[src/rtl/imem_boot_loader_pkg.sv]
// Shared types for the instruction-memory boot loader: FSM state encoding and stream geometry.
// Latency: n/a (declarations only).
// Backpressure: n/a.
package imem_boot_loader_pkg;

    localparam int WORD_BYTES = 4;
    localparam int LEN_W      = 16;

    typedef enum logic [2:0] {
        S_LEN_HI,
        S_LEN_LO,
        S_DATA,
        S_WRITE,
`ifdef IMEM_BOOT_LOADER_CHECKSUM_EN
        S_CHK,
`endif
        S_DONE,
        S_ERR
    } state_t;

endpackage

[src/rtl/imem_boot_loader_if.sv]
// Byte-stream input and instruction-memory write port of the boot loader.
// Latency: n/a (wiring only).
// Backpressure: byte_ready gates the byte stream; the imem write port has none.
interface imem_boot_loader_if;

    logic        byte_valid;
    logic [7:0]  byte_data;
    logic        byte_ready;
    logic        imem_we;
    logic [31:0] imem_addr;
    logic [31:0] imem_wdata;
    logic        core_run;
    logic        load_err;
    logic [15:0] words_loaded;

    modport slave (
        input  byte_valid, byte_data,
        output byte_ready, imem_we, imem_addr, imem_wdata, core_run, load_err, words_loaded
    );

    modport master (
        output byte_valid, byte_data,
        input  byte_ready, imem_we, imem_addr, imem_wdata, core_run, load_err, words_loaded
    );

endinterface

[src/rtl/imem_boot_loader_word_assembler.sv]
// Shifts accepted bytes into a big-endian 32-bit word and pulses word_full on the 4th byte.
// Latency: word_full is combinational with the 4th shift strobe; word_dat updates on that edge.
// Backpressure: none; the caller only asserts shift_en on an accepted byte.
module boot_word_assembler
    import imem_boot_loader_pkg::*;
(
    input  logic        clk,
    input  logic        clr_n,
    input  logic        shift_en,
    input  logic [7:0]  byte_dat,
    output logic [31:0] word_dat,
    output logic        word_full
);

    logic [31:0] word_q, word_d;
    logic [1:0]  cnt_q, cnt_d;

    always_comb begin
        word_d = word_q;
        cnt_d  = cnt_q;
        if (shift_en) begin
            word_d = {word_q[23:0], byte_dat};
            cnt_d  = cnt_q + 2'd1;
        end
    end

    always_ff @(posedge clk or negedge clr_n) begin
        if (!clr_n) begin
            word_q <= '0;
            cnt_q  <= '0;
        end else begin
            word_q <= word_d;
            cnt_q  <= cnt_d;
        end
    end

    assign word_dat  = word_q;
    assign word_full = shift_en && (cnt_q == 2'(WORD_BYTES - 1));

endmodule

[src/rtl/imem_boot_loader.sv]
// Loads a length-prefixed byte image into instruction memory, then releases the core (IMEM_BOOT_LOADER_CHECKSUM_EN adds a trailing XOR byte).
// Latency: imem_we is high the cycle after a word's 4th byte is accepted; minimum word period 5 cycles.
// Backpressure: byte_ready drops during the write cycle and permanently once done or in error.
module imem_boot_loader
    import imem_boot_loader_pkg::*;
#(
    parameter int          MAX_WORDS = 256,
    parameter logic [31:0] BASE_ADDR = 32'h0000_0000
) (
    input  logic              clk,
    input  logic              rst_n,
    imem_boot_loader_if.slave bus
);

`ifdef IMEM_BOOT_LOADER_CHECKSUM_EN
    localparam state_t S_END = S_CHK;
`else
    localparam state_t S_END = S_DONE;
`endif

    state_t             state_q, state_d;
    logic [LEN_W-1:0]   len_q, len_d;
    logic [LEN_W-1:0]   len_full;
    logic [31:0]        addr_q, addr_d;
    logic [15:0]        words_q, words_d;
    logic               imem_we_q, imem_we_d;
    logic               core_run_q, core_run_d;
    logic               load_err_q, load_err_d;
    logic               rdy_state;
    logic               accept;
    logic               word_full;
    logic [31:0]        word_dat;
`ifdef IMEM_BOOT_LOADER_CHECKSUM_EN
    logic [7:0]         xor_q, xor_d;
`endif

    always_comb begin
        rdy_state = 1'b0;
        case (state_q)
            S_LEN_HI, S_LEN_LO, S_DATA: rdy_state = 1'b1;
`ifdef IMEM_BOOT_LOADER_CHECKSUM_EN
            S_CHK:                      rdy_state = 1'b1;
`endif
            default:                    rdy_state = 1'b0;
        endcase
    end

    // Ready is held low while reset is asserted, then follows the state.
    assign bus.byte_ready = rdy_state && rst_n;
    assign accept         = bus.byte_valid && bus.byte_ready;
    assign len_full       = {len_q[LEN_W-1:8], bus.byte_data};

    boot_word_assembler u_asm (
        .clk       (clk),
        .clr_n     (rst_n),
        .shift_en  (accept && (state_q == S_DATA)),
        .byte_dat  (bus.byte_data),
        .word_dat  (word_dat),
        .word_full (word_full)
    );

    always_comb begin
        state_d = state_q;
        len_d   = len_q;
        addr_d  = addr_q;
        words_d = words_q;
`ifdef IMEM_BOOT_LOADER_CHECKSUM_EN
        xor_d   = xor_q;
`endif
        case (state_q)
            S_LEN_HI: begin
                if (accept) begin
                    len_d[LEN_W-1:8] = bus.byte_data;
                    state_d          = S_LEN_LO;
                end
            end
            S_LEN_LO: begin
                if (accept) begin
                    len_d = len_full;
                    if (len_full == '0)
                        state_d = S_END;
                    else if (len_full > LEN_W'(MAX_WORDS))
                        state_d = S_ERR;
                    else
                        state_d = S_DATA;
                end
            end
            S_DATA: begin
`ifdef IMEM_BOOT_LOADER_CHECKSUM_EN
                if (accept)
                    xor_d = xor_q ^ bus.byte_data;
`endif
                if (word_full)
                    state_d = S_WRITE;
            end
            S_WRITE: begin
                addr_d  = addr_q + 32'd4;
                words_d = words_q + 16'd1;
                state_d = (words_d == len_q) ? S_END : S_DATA;
            end
`ifdef IMEM_BOOT_LOADER_CHECKSUM_EN
            S_CHK: begin
                if (accept)
                    state_d = (bus.byte_data == xor_q) ? S_DONE : S_ERR;
            end
`endif
            default: state_d = state_q;
        endcase
        imem_we_d  = (state_d == S_WRITE);
        core_run_d = (state_d == S_DONE);
        load_err_d = (state_d == S_ERR);
    end

    always_ff @(posedge clk or negedge rst_n) begin
        if (!rst_n) begin
            state_q    <= S_LEN_HI;
            len_q      <= '0;
            addr_q     <= BASE_ADDR;
            words_q    <= '0;
            imem_we_q  <= 1'b0;
            core_run_q <= 1'b0;
            load_err_q <= 1'b0;
`ifdef IMEM_BOOT_LOADER_CHECKSUM_EN
            xor_q      <= '0;
`endif
        end else begin
            state_q    <= state_d;
            len_q      <= len_d;
            addr_q     <= addr_d;
            words_q    <= words_d;
            imem_we_q  <= imem_we_d;
            core_run_q <= core_run_d;
            load_err_q <= load_err_d;
`ifdef IMEM_BOOT_LOADER_CHECKSUM_EN
            xor_q      <= xor_d;
`endif
        end
    end

    assign bus.imem_we      = imem_we_q;
    assign bus.imem_addr    = addr_q;
    assign bus.imem_wdata   = word_dat;
    assign bus.core_run     = core_run_q;
    assign bus.load_err     = load_err_q;
    assign bus.words_loaded = words_q;

endmodule
[src/flat_wrapper.sv]
// flat-port wrapper written by rule: the top's interface ports become plain ports
module imem_boot_loader_flat import imem_boot_loader_pkg::*;
#(
    parameter int          MAX_WORDS = 256,
    parameter logic [31:0] BASE_ADDR = 32'h0000_0000
)
  (clk, rst_n, bus_byte_valid, bus_byte_data, bus_byte_ready, bus_imem_we, bus_imem_addr, bus_imem_wdata, bus_core_run, bus_load_err, bus_words_loaded);
  imem_boot_loader_if bus_i ();
  input  logic clk;
  input  logic rst_n;
  input wire logic [$bits(bus_i.byte_valid)-1:0] bus_byte_valid;
  input wire logic [$bits(bus_i.byte_data)-1:0] bus_byte_data;
  output wire logic [$bits(bus_i.byte_ready)-1:0] bus_byte_ready;
  output wire logic [$bits(bus_i.imem_we)-1:0] bus_imem_we;
  output wire logic [$bits(bus_i.imem_addr)-1:0] bus_imem_addr;
  output wire logic [$bits(bus_i.imem_wdata)-1:0] bus_imem_wdata;
  output wire logic [$bits(bus_i.core_run)-1:0] bus_core_run;
  output wire logic [$bits(bus_i.load_err)-1:0] bus_load_err;
  output wire logic [$bits(bus_i.words_loaded)-1:0] bus_words_loaded;
  assign bus_i.byte_valid = bus_byte_valid;
  assign bus_i.byte_data = bus_byte_data;
  assign bus_byte_ready = bus_i.byte_ready;
  assign bus_imem_we = bus_i.imem_we;
  assign bus_imem_addr = bus_i.imem_addr;
  assign bus_imem_wdata = bus_i.imem_wdata;
  assign bus_core_run = bus_i.core_run;
  assign bus_load_err = bus_i.load_err;
  assign bus_words_loaded = bus_i.words_loaded;
  imem_boot_loader #(.MAX_WORDS(MAX_WORDS), .BASE_ADDR(BASE_ADDR)) u_core (.clk(clk), .rst_n(rst_n), .bus(bus_i));
endmodule
[config.mk]
export PLATFORM = asap7
export DESIGN_NAME = imem_boot_loader_flat
export DESIGN_NICKNAME = d
export VERILOG_FILES = /design/src/rtl/imem_boot_loader_pkg.sv /design/src/rtl/imem_boot_loader_if.sv /design/src/rtl/imem_boot_loader_word_assembler.sv /design/src/rtl/imem_boot_loader.sv /design/src/flat_wrapper.sv
export SDC_FILE = /design/constraint.sdc
export NUM_CORES = 1
export LEC_CHECK = 0
export BUFFER_PORTS_ARGS = -buffer_cell BUFx2_ASAP7_75t_R
export CAP_MARGIN = 0
export CORE_ASPECT_RATIO = 1.5
export CORE_MARGIN = 0.75
export CORE_UTILIZATION = 50
export CORNER = TC
export DETAILED_ROUTE_END_ITERATION = 16
export GPL_ROUTABILITY_DRIVEN = 0
export PLACE_DENSITY = 0.73
export SETUP_SLACK_MARGIN = 50.0
export SYNTH_ARGS = -nofsm -noshare
export SYNTH_HDL_FRONTEND = slang
export SYNTH_SLANG_ARGS = --single-unit
[constraint.sdc]
# times in ps, capacitances in fF
create_clock -name clk -period 615 [get_ports clk]
set_clock_uncertainty 5 [all_clocks]
set_input_delay 123 -clock clk [delete_from_list [all_inputs] [get_ports clk]]
set_output_delay 123 -clock clk [all_outputs]
set_load 1 [all_outputs]
==> flow_summary.rst, run 1 <==
.. list-table::
   :header-rows: 1

   * - Metric
     - Value
   * - Run status
     - complete, no violations
   * - Sequential area share after synthesis
     - 0.506
   * - Antenna diodes
     - 0
   * - List of cells traversed by the critical path
     - OR5x1 > OR4x1 > OR3x1 > XNOR2x2 > AND4x1 > AND4x1 > OA21x2
   * - Capture point of the worst reg-to-reg path
     - u_core.bus.core_run
   * - Detailed placer's ending HPWL
     - 1100 um
   * - Total vias in the final route
     - 5064
   * - Synthesized instance count
     - 509
   * - Total gr overflow
     - 0
   * - VDD IR max
     - 2.40 mV
   * - Top-area cell type share of the netlist area
     - 0.506
   * - #FFs+latches synth
     - 102
   * - Worst-path maximum fanout
     - 12
   * - Leakage power
     - 67.0 nW
   * - Max Clock Freq
     - 2.28 GHz
   * - CTS sink cnt
     - 102
   * - Number of pins with negative max-slew slack in the final report
     - 0
   * - I/O pin count
     - 95
   * - Drt initial violations
     - 169
   * - Master of the slowest instance on the critical path
     - OR4x1_ASAP7_75t_R
   * - Fraction of registers with async set or reset after synthesis
     - 1.00
   * - Minimum period implied by the final worst setup slack
     - 438 ps
   * - Starting utilization of the core area
     - 0.512
   * - Nets@finish
     - 705
   * - Average wire length per cell after detail routing
     - 1.79 um
   * - Category of the critical setup timing path
     - reg2reg
   * - Count of max-cap constraint violations
     - 0
   * - Post-synthesis cell type count
     - 33
   * - Worst Max-Slew Pin Slew
     - 215 ps
   * - Top-count cell post-synth
     - DFFASRHQNx1_ASAP7_75t_R
   * - Die span in x
     - 11.6 um
   * - Detailed-routed wire length on M3
     - 810 um
   * - Die Y-Extent
     - 16.6 um
   * - Setup violations, final
     - 0
   * - Power per unit of standard cell area
     - 5490 nW/um2
   * - Design Power
     - 0.000498 W
   * - Global-route total usage across every layer
     - 0.0939
   * - Clock root buffer
     - BUFx4_ASAP7_75t_R
   * - Cts-stage hold buffer count
     - 0
   * - Core footprint
     - 149 um2
   * - Most area-hungry cell type in the Yosys netlist
     - DFFASRHQNx1_ASAP7_75t_R
   * - Number of CTS-inserted buffers
     - 9
   * - Maximum clock insertion buffer count
     - 2
   * - Critical Path End Type
     - flip-flop
   * - Unrepaired setup endpoints after global routing
     - false
   * - Remaining antenna violation count after routing
     - 0
   * - Longest individual stage delay on the worst path
     - 86 ps
   * - Most common cell type on the critical path
     - AND4x1_ASAP7_75t_R
   * - Mean cell area of the mapped netlist
     - 0.150 um2
   * - Area overhead of the layout relative to synthesis
     - 18.7%
   * - Utilization of the core after routing
     - 0.608
   * - Pin count of the biggest net entering global routing
     - 67
   * - Final hold violations
     - 0
   * - First-pass GRT wire length
     - 2370 um
   * - Clock network latency to the later pin of the worst-skew pair
     - 66 ps
   * - Required time of the critical path
     - 658 ps
   * - Warning count from the yosys run
     - 1
   * - Data arrival time of the critical path
     - 481 ps
   * - Worst reg2reg setup slack
     - 177 ps
   * - Die ar.
     - 193 um2
   * - Post-CTS repair timing setup buffer count
     - 0
   * - Type of element launching the critical path
     - flip-flop
   * - Site row count
     - 55
   * - TritonCTS clock tree
     - built
   * - Post-route M2 wirelength
     - 473 um
   * - Detail-routed via count per cell
     - 6.28
   * - Clock-pin slew of the registers on the worst-case setup and hold paths
     - 27 ps
   * - Cell Area, Synth
     - 76.4 um2
   * - WL final
     - 1440 um
   * - Tcrit/Tclk final
     - 0.712
   * - Number of search-and-repair iterations in the first detailed-routing pass
     - 3
   * - Post-cts sizing count
     - 0
   * - Worst slew margin
     - 0.328
   * - Dominant register cell in the synthesized netlist
     - DFFASRHQNx1_ASAP7_75t_R
   * - Critical R2R Launch
     - u_core.bus.words_loaded[1]
   * - Total negative slack for setup checks
     - 0 ps
   * - Count of buffers from port buffering
     - 92
   * - Cell depth of the worst flop-to-flop path
     - 7
   * - Path type of the worst min-delay path
     - in2async
   * - Wire length on M4
     - 106 um
   * - Largest cells by area after synthesis
     - DFFASRHQNx1_ASAP7_75t_R 51%, XNOR2x2_ASAP7_75t_R 9.9%, AO21x1_ASAP7_75t_R 6.1%, INVx1_ASAP7_75t_R 5.2%, OA21x2_ASAP7_75t_R 4.0%
   * - Vias in the first global route
     - 4898
   * - Leading post-synthesis cells by instance count
     - 102 x DFFASRHQNx1_ASAP7_75t_R, 91 x INVx1_ASAP7_75t_R, 53 x AO21x1_ASAP7_75t_R
   * - Final routed DRC violation total
     - 0
   * - Proportion of layout cells with a drive suffix above 1
     - 0.311
   * - Deepest level of the CTS H-tree
     - 3
-- worst max-delay path by stage --
stage	start	endpoint
finish	u_core.bus.words_loaded[1]	u_core.bus.core_run
global route	u_core.bus.words_loaded[1]	u_core.bus.core_run
CTS	u_core.bus.words_loaded[1]	u_core.bus.core_run
detailed placement	rst_n	u_core.bus.load_err
global placement	rst_n	u_core.bus.load_err
floorplan	u_core.bus.imem_addr[8]	u_core.bus.imem_addr[27]
-- flip-flops by register name, indices dropped and copies added, names as in the netlist --
signal / count
u_core.u_asm.cnt_q: 2
u_core.len_q: 16
u_core.state_q: 3
u_core.bus.words_loaded: 16
u_core.bus.imem_addr: 30
u_core.bus.imem_we: 1
u_core.bus.core_run: 1
u_core.bus.load_err: 1
u_core.u_asm.word_dat: 32
-- layout make-up --
cell class	count	area [um2]
clock inverters	1	0.0729
multi-input cells	290	31.8
tie cells	104	4.55
repair buffers	96	7.07
flip-flops and latches	102	38.7
clock buffers	13	1.34
well taps	110	3.21
inverters	91	3.98
fillers	826	58.5
-- worst max-delay path: cells and delay by family (launching register included) --
family                    cells  cell delay, ps
AOI/OAI and AO/OA             1              24
DFF                           1              85
xor gates and xnor gates      1              30
and+or+nand+nor               5             275
-- kinds of logic after synthesis --
logic type / Yosys count / synth area share
and+or+nand+nor: 130 / 0.160
other: 2 / 0.00115
DFF: 102 / 0.506
buffers and inverters: 115 / 0.0764
xor gates and xnor gates: 59 / 0.125
AOI/OAI and AO/OA: 101 / 0.132
-- metal layers --
metal  global-route usage  up-vias  part of all wire
M7                      0        -                 0
M5                 0.0350        0             0.035
M4                 0.0209       61             0.074
M3                  0.212      272              0.56
M6                      0        0                 0
M1                      -     1899                 -
M2                  0.188     2832              0.33
-- per-stage QoR --
stage	hold slack (ps)	instances	cell area (um2)	worst slack (ps)
after floorplan	58.2	611	80.8	228
after global placement	61.5	793	89.3	151
after detailed placement	63.4	793	89.3	145
after CTS	59.0	807	90.7	180
after global routing	54.4	807	90.7	168
final	55.5	807	90.7	177
-- cells in the final DEF (no fill, tap or decap), types with 8 or more instances in the layout --
cell type | synthesis | routed
BUFx4_ASAP7_75t_R | 0 | 9
INVx1_ASAP7_75t_R | 91 | 91
AO21x1_ASAP7_75t_R | 53 | 53
DFFASRHQNx1_ASAP7_75t_R | 102 | 102
BUFx2_ASAP7_75t_R | 21 | 94
OR4x1_ASAP7_75t_R | 13 | 13
NOR2x1_ASAP7_75t_R | 22 | 22
OR3x1_ASAP7_75t_R | 29 | 29
OA21x2_ASAP7_75t_R | 30 | 30
XOR2x2_ASAP7_75t_R | 8 | 8
TIEHIx1_ASAP7_75t_R | 1 | 102
NAND2x1_ASAP7_75t_R | 9 | 9
XNOR2x2_ASAP7_75t_R | 47 | 47
OAI21x1_ASAP7_75t_R | 8 | 8
AND3x1_ASAP7_75t_R | 17 | 17
AND2x2_ASAP7_75t_R | 13 | 13
-- report_power, final --
part | internal (W) | switching [W]
Clock | 0.0000387 | 0.0000597
Sequential | 0.000204 | 0.0000193
Combinational | 0.0000932 | 0.0000832
Note: power is estimated with default switching activity, not from simulation.
==> inputs of run 2 (changes only) <==
--- a/config.mk
+++ b/config.mk
@@ -5,6 +5,7 @@
 export SDC_FILE = /design/constraint.sdc
 export NUM_CORES = 1
 export LEC_CHECK = 0
+export ABC_AREA = 1
 export BUFFER_PORTS_ARGS = -buffer_cell BUFx2_ASAP7_75t_R
 export CAP_MARGIN = 0
 export CORE_ASPECT_RATIO = 1.5
@@ -13,7 +14,7 @@
 export CORNER = TC
 export DETAILED_ROUTE_END_ITERATION = 16
 export GPL_ROUTABILITY_DRIVEN = 0
-export PLACE_DENSITY = 0.73
+export PLACE_DENSITY = 0.75
 export SETUP_SLACK_MARGIN = 50.0
 export SYNTH_ARGS = -nofsm -noshare
 export SYNTH_HDL_FRONTEND = slang
==> constraint.sdc (replaced) <==
# times in ps, capacitances in fF
create_clock -name clk -period 395 [get_ports clk]
set_clock_uncertainty 5 [all_clocks]
set_input_delay 79 -clock clk [delete_from_list [all_inputs] [get_ports clk]]
set_output_delay 79 -clock clk [all_outputs]
set_load 1 [all_outputs]
==> flow_summary.rst, run 2 <==
.. list-table::
   :header-rows: 1

   * - Metric
     - Value
   * - Top-count cell post-synth
     - DFFASRHQNx1_ASAP7_75t_R
   * - Top-area cell type share of the netlist area
     - 0.462
   * - Total negative slack for setup checks
     - 0 ps
   * - Non-Filler Instances
     - 942
   * - Fraction of registers with async set or reset after synthesis
     - 1.00
   * - Drt initial violations
     - 105
   * - Worst slew margin
     - 0.300
   * - Minimum period implied by the final worst setup slack
     - 348 ps
   * - Cts-stage hold buffer count
     - 0
   * - Run status
     - complete, no violations
   * - Tcrit/Tclk final
     - 0.881
   * - Cell Area, Synth
     - 83.7 um2
   * - CTS sink cnt
     - 102
   * - Count of max-cap constraint violations
     - 0
   * - Category of the critical setup timing path
     - reg2reg
   * - Number of flip-flops under the largest register name
     - 32
   * - Commonest non-fill, non-tap cells in the layout
     - 102 x DFFASRHQNx1_ASAP7_75t_R, 102 x TIEHIx1_ASAP7_75t_R, 100 x INVx1_ASAP7_75t_R
   * - Mean cell area of the mapped netlist
     - 0.139 um2
   * - Nets@finish
     - 832
   * - #FFs+latches synth
     - 102
   * - Longest individual stage delay on the worst path
     - 73 ps
   * - Site row count
     - 58
   * - Sequential area share after synthesis
     - 0.462
   * - Type of element launching the critical path
     - flip-flop
   * - TritonCTS clock tree
     - built
   * - Total gr overflow
     - 0
   * - Most common cell type on the critical path
     - NOR2x2_ASAP7_75t_R
   * - Average wire length per cell after detail routing
     - 1.60 um
   * - Simple-gate share of the synthesized area
     - 0.252
   * - Instance count after placement with tap cells included
     - 901
   * - Die Y-Extent
     - 17.3 um
   * - Starting utilization of the core area
     - 0.508
   * - Remaining antenna violation count after routing
     - 0
   * - Path type of the worst min-delay path
     - in2reg
   * - Number of CTS-inserted buffers
     - 9
   * - Final routed DRC violation total
     - 0
   * - Complex-gate fraction of the synthesized area
     - 0.123
   * - Worst-path maximum fanout
     - 6
   * - Fraction of power consumed by combinational cells
     - 0.043
   * - Switch Pwr
     - 0.000133 W
   * - Data arrival time of the critical path
     - 393 ps
   * - Worst reg2reg setup slack
     - 47 ps
   * - Proportion of layout cells with a drive suffix above 1
     - 0.297
   * - Unrepaired setup endpoints after global routing
     - true
   * - Clock-pin slew of the registers on the worst-case setup and hold paths
     - 35 ps
   * - Clock power frac
     - 0.430
   * - Worst Max-Slew Pin Slew
     - 224 ps
   * - WL final
     - 1510 um
   * - I/O pin count
     - 95
   * - Warning count from the yosys run
     - 1
   * - Number of pins with negative max-slew slack in the final report
     - 0
   * - Max Clock Freq
     - 2.87 GHz
   * - First-pass GRT wire length
     - 2490 um
   * - Number of search-and-repair iterations in the first detailed-routing pass
     - 3
   * - Detail-routed via count per cell
     - 5.93
   * - Synthesized instance count
     - 601
   * - Die ar.
     - 209 um2
   * - Deepest level of the CTS H-tree
     - 3
   * - Area overhead of the layout relative to synthesis
     - 21.9%
   * - Global-route total usage across every layer
     - 0.0893
   * - Category of cells accounting for the largest share of critical-path delay
     - simple AND/OR/NAND/NOR gates
   * - Net Sw Frac
     - 0.333
   * - Maximum clock insertion buffer count
     - 2
   * - Master of the slowest instance on the critical path
     - DFFASRHQNx1_ASAP7_75t_R
   * - Antenna diodes
     - 0
   * - Leakage power
     - 86.5 nW
   * - Most area-hungry cell type in the Yosys netlist
     - DFFASRHQNx1_ASAP7_75t_R
   * - Die span in x
     - 12.1 um
   * - Detailed placer's ending HPWL
     - 1130 um
   * - Count of buffers from port buffering
     - 92
   * - Xor/xnor share of the synthesized area
     - 0.0850
   * - Dominant register cell in the synthesized netlist
     - DFFASRHQNx1_ASAP7_75t_R
   * - Setup violations, final
     - 0
   * - Post-synthesis cell type count
     - 34
   * - Pin count of the biggest net entering global routing
     - 103
   * - P_int
     - 0.000267 W
   * - Clock root buffer
     - BUFx4_ASAP7_75t_R
   * - Largest cells by area after synthesis
     - DFFASRHQNx1_ASAP7_75t_R 46%, NOR2x1_ASAP7_75t_R 10%, AO21x1_ASAP7_75t_R 7.7%, XOR2x2_ASAP7_75t_R 6.9%, INVx1_ASAP7_75t_R 5.2%
   * - CP Buf/Inv Count
     - 1
   * - Required time of the critical path
     - 440 ps
   * - Post-synthesis adder-cell area fraction
     - 0
   * - Vias in the first global route
     - 5323
   * - List of cells traversed by the critical path
     - NOR2x2 > NAND2x2 > NOR2x2 > NAND2x2 > INVx3 > NOR2x2 > XOR2x1 > NAND2x1 > NOR2x1 > NAND3x1 > OAI21x1 > NOR2x2 > NOR2x1
   * - VDD IR max
     - 2.09 mV
   * - Power per unit of standard cell area
     - 3930 nW/um2
   * - Total vias in the final route
     - 5587
   * - Final hold violations
     - 0
   * - Seq pwr share
     - 0.527
   * - Critical Path End Type
     - flip-flop
   * - Combinational family with the most area after synthesis
     - simple AND/OR/NAND/NOR gates
   * - Core footprint
     - 165 um2
   * - Clock network latency to the later pin of the worst-skew pair
     - 69 ps
   * - Leading post-synthesis cells by instance count
     - 102 x DFFASRHQNx1_ASAP7_75t_R, 100 x INVx1_ASAP7_75t_R, 98 x NOR2x1_ASAP7_75t_R
-- run 2: cell count changes after synthesis, sizes merged, moves of 9 or more --
| cell | before | now |
|---|---|---|
| AND2 | 13 | 23 |
| AO21 | 53 | 74 |
| AOI21 | 1 | 13 |
| INV | 91 | 111 |
| NAND2 | 9 | 43 |
| NOR2 | 22 | 111 |
| OA21 | 30 | 4 |
| OR3 | 29 | 8 |
| OR4 | 13 | 4 |
| XNOR2 | 51 | 4 |
| XOR2 | 8 | 40 |
-- run 2: logic make-up after synthesis --
logic type	Yosys count
compound gates	107
flops	102
other cells	2
simple gates	217
buf+inv	129
xor+xnor	44
-- run 2: layout make-up --
| class | instances | area [um2] |
|---|---|---|
| repair buffers | 125 | 9.72 |
| flip-flops and latches | 102 | 38.7 |
| clock buffers | 9 | 0.919 |
| clock inverters | 7 | 1.21 |
| inverters | 111 | 5.06 |
| well taps | 116 | 3.38 |
| multi-input cells | 368 | 38.5 |
| fillers | 900 | 62.8 |
| tie cells | 104 | 4.55 |
-- run 2: worst paths after layout --
path / startpoint / to / cells after the start
worst max register to register: u_core.bus.words_loaded[1] / u_core.bus.load_err / 13
worst min-delay path: bus_byte_data[1] / u_core.len_q[1] / 2
worst min register to register: u_core.u_asm.cnt_q[1] / u_core.bus.imem_we / 1
min in group asynchronous: rst_n / u_core.bus.imem_addr[29] / 2
max in group asynchronous: rst_n / u_core.len_q[7] / 2
worst max-delay path: u_core.bus.words_loaded[1] / u_core.bus.load_err / 13
-- run 2: metrics by stage --
step	area [um2]	hold slack, ps	total power (W)	utilization	setup WS (ps)
5_1_grt	102	20.2	0.000414	0.619	33.2
3_3_place_gp	97.7	56.8	0.000236	0.592	36.5
6_report	102	26.3	0.000401	0.619	46.9
2_1_floorplan	88.2	52.8	0.000227	-	50.4
3_5_place_dp	97.7	59.0	0.000236	0.592	28.2
4_1_cts	101	24.9	0.000402	0.615	46.0
-- run 2: worst reg2reg max path: stages, from the launching register on --
cell and delay (ps):
DFFASRHQNx1_ASAP7_75t_R 73, NOR2x2_ASAP7_75t_R 28, NAND2x2_ASAP7_75t_R 25, NOR2x2_ASAP7_75t_R 25, NAND2x2_ASAP7_75t_R 29, INVx3_ASAP7_75t_R 12, NOR2x2_ASAP7_75t_R 14, XOR2x1_ASAP7_75t_R 23
NAND2x1_ASAP7_75t_R 12, NOR2x1_ASAP7_75t_R 13, NAND3x1_ASAP7_75t_R 14, OAI21x1_ASAP7_75t_R 20, NOR2x2_ASAP7_75t_R 21, NOR2x1_ASAP7_75t_R 15
-- run 2: power groups by stage --
stage	Combinational, W	Sequential (W)	Clock (W)
2_1_floorplan	0.00000752	0.000219	0
3_3_place_gp	0.0000168	0.000219	0
3_5_place_dp	0.0000169	0.000219	0
4_1_cts	0.0000169	0.000211	0.000174
5_1_grt	0.0000187	0.000211	0.000184
6_report	0.0000172	0.000211	0.000172
-- run 2: routing by layer --
metal  up-vias  wire (um)  global-route usage
M7           -          0                   0
M6           0          0                   0
M5           0         44              0.0231
M3         278        795               0.191
M1        2173          -                   -
M2        3087        559               0.196
M4          49        111              0.0254
-- run 2: timing repair --
action	CTS	global route
gates resized for setup	1	0
endpoints found under the setup margin	7	5
pin swaps	7	7
setup buffers	17	8
==> inputs of run 3 (changes only) <==
==> constraint.sdc (replaced) <==
# times in ps, capacitances in fF
create_clock -name clk -period 320 [get_ports clk]
set_clock_uncertainty 5 [all_clocks]
set_input_delay 64 -clock clk [delete_from_list [all_inputs] [get_ports clk]]
set_output_delay 64 -clock clk [all_outputs]
set_load 1 [all_outputs]
==> flow_summary.rst, run 3 (synthesis gave the netlist of run 2 again) <==
.. list-table::
   :header-rows: 1

   * - Metric
     - Value
   * - Count of buffers from port buffering
     - 92
   * - Area overhead of the layout relative to synthesis
     - 38.8%
   * - Area of all placed cells without fillers
     - 116 um2
   * - Failing checks
     - setup timing
   * - I/O pin count
     - 95
   * - Area after DPL
     - 104 um2
   * - Drt initial violations
     - 80
   * - Power per unit of standard cell area
     - 4270 nW/um2
   * - Clock network latency to the later pin of the worst-skew pair
     - 69 ps
   * - Number of CTS-inserted buffers
     - 9
   * - Core footprint
     - 165 um2
   * - Number of pins with negative max-slew slack in the final report
     - 0
   * - Detailed placer's ending HPWL
     - 1170 um
   * - Cell depth of the worst flop-to-flop path
     - 11
   * - Starting utilization of the core area
     - 0.508
   * - Path type of the worst min-delay path
     - in2async
   * - Global-route total usage across every layer
     - 0.0938
   * - Unrepaired setup endpoints after global routing
     - true
   * - Commonest non-fill, non-tap cells in the layout
     - 102 x DFFASRHQNx1_ASAP7_75t_R, 102 x TIEHIx1_ASAP7_75t_R, 86 x BUFx3_ASAP7_75t_R
   * - Type of element launching the critical path
     - flip-flop
   * - Maximum clock insertion buffer count
     - 2
   * - Final worst slack
     - -19.4 ps
   * - Proportion of layout cells with a drive suffix above 1
     - 0.427
   * - Count of max-cap constraint violations
     - 0
   * - Detailed-routed wire length on M3
     - 919 um
   * - Final routed DRC violation total
     - 0
   * - Data arrival time of the critical path
     - 398 ps
   * - Clock-pin slew of the registers on the worst-case setup and hold paths
     - 33 ps
   * - Instance count after placement with tap cells included
     - 951
   * - Run status
     - complete, but fails checks
   * - Worst-path maximum fanout
     - 4
   * - Required time of the critical path
     - 378 ps
   * - Vias in the first global route
     - 5757
   * - Switch Pwr
     - 0.000165 W
   * - TritonCTS clock tree
     - built
   * - Total negative slack for setup checks
     - -68.5 ps
   * - Average wire length per cell after detail routing
     - 1.63 um
   * - Die span in x
     - 12.1 um
   * - Total vias in the final route
     - 5941
   * - Fraction of power consumed by combinational cells
     - 0.043
   * - Number of flip-flops under the largest register name
     - 32
   * - Minimum period implied by the final worst setup slack
     - 339 ps
   * - Critical Path End Type
     - flip-flop
   * - Cts-stage hold buffer count
     - 0
   * - Net Sw Frac
     - 0.333
   * - P_int
     - 0.000330 W
   * - Wire length on M4
     - 116 um
   * - Leakage power
     - 122 nW
   * - Site row count
     - 58
   * - Non-Filler Instances
     - 1024
   * - Die ar.
     - 209 um2
   * - Tcrit/Tclk final
     - 1.06
   * - CTS sink cnt
     - 102
   * - Total of fill cells in the finished design
     - 815
   * - Die Y-Extent
     - 17.3 um
   * - Total gr overflow
     - 0
   * - Deepest level of the CTS H-tree
     - 3
   * - Category of the critical setup timing path
     - reg2reg
   * - Pin count of the biggest net entering global routing
     - 103
   * - Antenna diodes
     - 0
   * - Max Clock Freq
     - 2.95 GHz
   * - Setup violations, final
     - 5
   * - Final hold violations
     - 0
   * - Remaining antenna violation count after routing
     - 0
   * - WL final
     - 1670 um
   * - Clock root buffer
     - BUFx4_ASAP7_75t_R
   * - Post-route M2 wirelength
     - 581 um
   * - Final-layout worst hold slack
     - 12.0 ps
   * - Clock power frac
     - 0.430
   * - Nets@finish
     - 914
   * - First-pass GRT wire length
     - 2630 um
   * - Detail-routed via count per cell
     - 5.80
   * - Utilization of the core after routing
     - 0.704
   * - Seq pwr share
     - 0.526
   * - Worst slew margin
     - 0.288
   * - Number of search-and-repair iterations in the first detailed-routing pass
     - 4
   * - Worst Max-Slew Pin Slew
     - 228 ps
   * - VDD IR max
     - 2.63 mV
## run 3: power groups by stage
stage | Clock (W) | Sequential [W] | Combinational [W]
4_1_cts | 0.000215 | 0.000261 | 0.0000209
5_1_grt | 0.000226 | 0.000261 | 0.0000231
6_report | 0.000213 | 0.000261 | 0.0000214
2_1_floorplan | 0 | 0.000270 | 0.00000928
3_3_place_gp | 0 | 0.000270 | 0.0000207
3_5_place_dp | 0 | 0.000270 | 0.0000208
## run 3: worst paths after layout
check                                                end  slack (ps)                       start
worst max-delay path                 u_core.bus.load_err         -19  u_core.bus.words_loaded[2]
worst min-delay path            u_core.bus.imem_addr[29]          12                       rst_n
worst max register to register       u_core.bus.load_err         -19  u_core.bus.words_loaded[2]
worst min register to register        u_core.bus.imem_we          59       u_core.u_asm.cnt_q[1]
max in group asynchronous                u_core.len_q[9]         228                       rst_n
min in group clk                         u_core.len_q[3]          12            bus_byte_data[3]
## run 3: cell type report
| type | instances | area (um2) | share of cell area |
|---|---|---|---|
| sequential | 102 | 38.7 | 0.333 |
| tie | 104 | 4.55 | 0.0392 |
| tap | 116 | 3.38 | 0.0291 |
| clock buffer | 9 | 0.919 | 0.00791 |
| clock inverter | 7 | 1.21 | 0.0104 |
| multi-input combinational | 368 | 41.3 | 0.356 |
| timing repair buffer | 207 | 20.6 | 0.177 |
| inverter | 111 | 5.50 | 0.0473 |
## run 3: stage by stage
step	total power, W	setup WS [ps]
detailed placement	0.000291	-18.8
finish	0.000496	-19.4
global placement	0.000291	-9.10
CTS	0.000497	-20.8
floorplan	0.000280	-23.8
global route	0.000510	-32.1
## run 3: layer usage
| metal | vias to the layer above | global-route usage | share of wire |
|---|---|---|---|
| M6 | 0 | 0 | 0 |
| M5 | 0 | 0.0272 | 0.029 |
| M7 | - | 0 | 0 |
| M4 | 62 | 0.0230 | 0.070 |
| M2 | 3267 | 0.200 | 0.35 |
| M3 | 276 | 0.207 | 0.55 |
| M1 | 2336 | - | - |
## run 3: worst max-delay path: stages (launching register included)
cell	delay (ps)
DFFASRHQNx1_ASAP7_75t_R	76
NOR2x1_ASAP7_75t_R	29
NAND2x2_ASAP7_75t_R	25
NOR2x2_ASAP7_75t_R	22
XOR2x2_ASAP7_75t_R	39
XNOR2x2_ASAP7_75t_R	37
OAI21x1_ASAP7_75t_R	9
NOR2x1_ASAP7_75t_R	15
NAND3x1_ASAP7_75t_R	22
AOI21x1_ASAP7_75t_R	21
OAI21x1_ASAP7_75t_R	18
NOR2x1_ASAP7_75t_R	13
## run 3: repair_timing
item                                    4_1_cts  5_1_grt
endpoints found under the setup margin       94      101
pin swaps                                    17       18
setup buffers                                27       22
cloned                                        3        5
resized for setup                            74       50
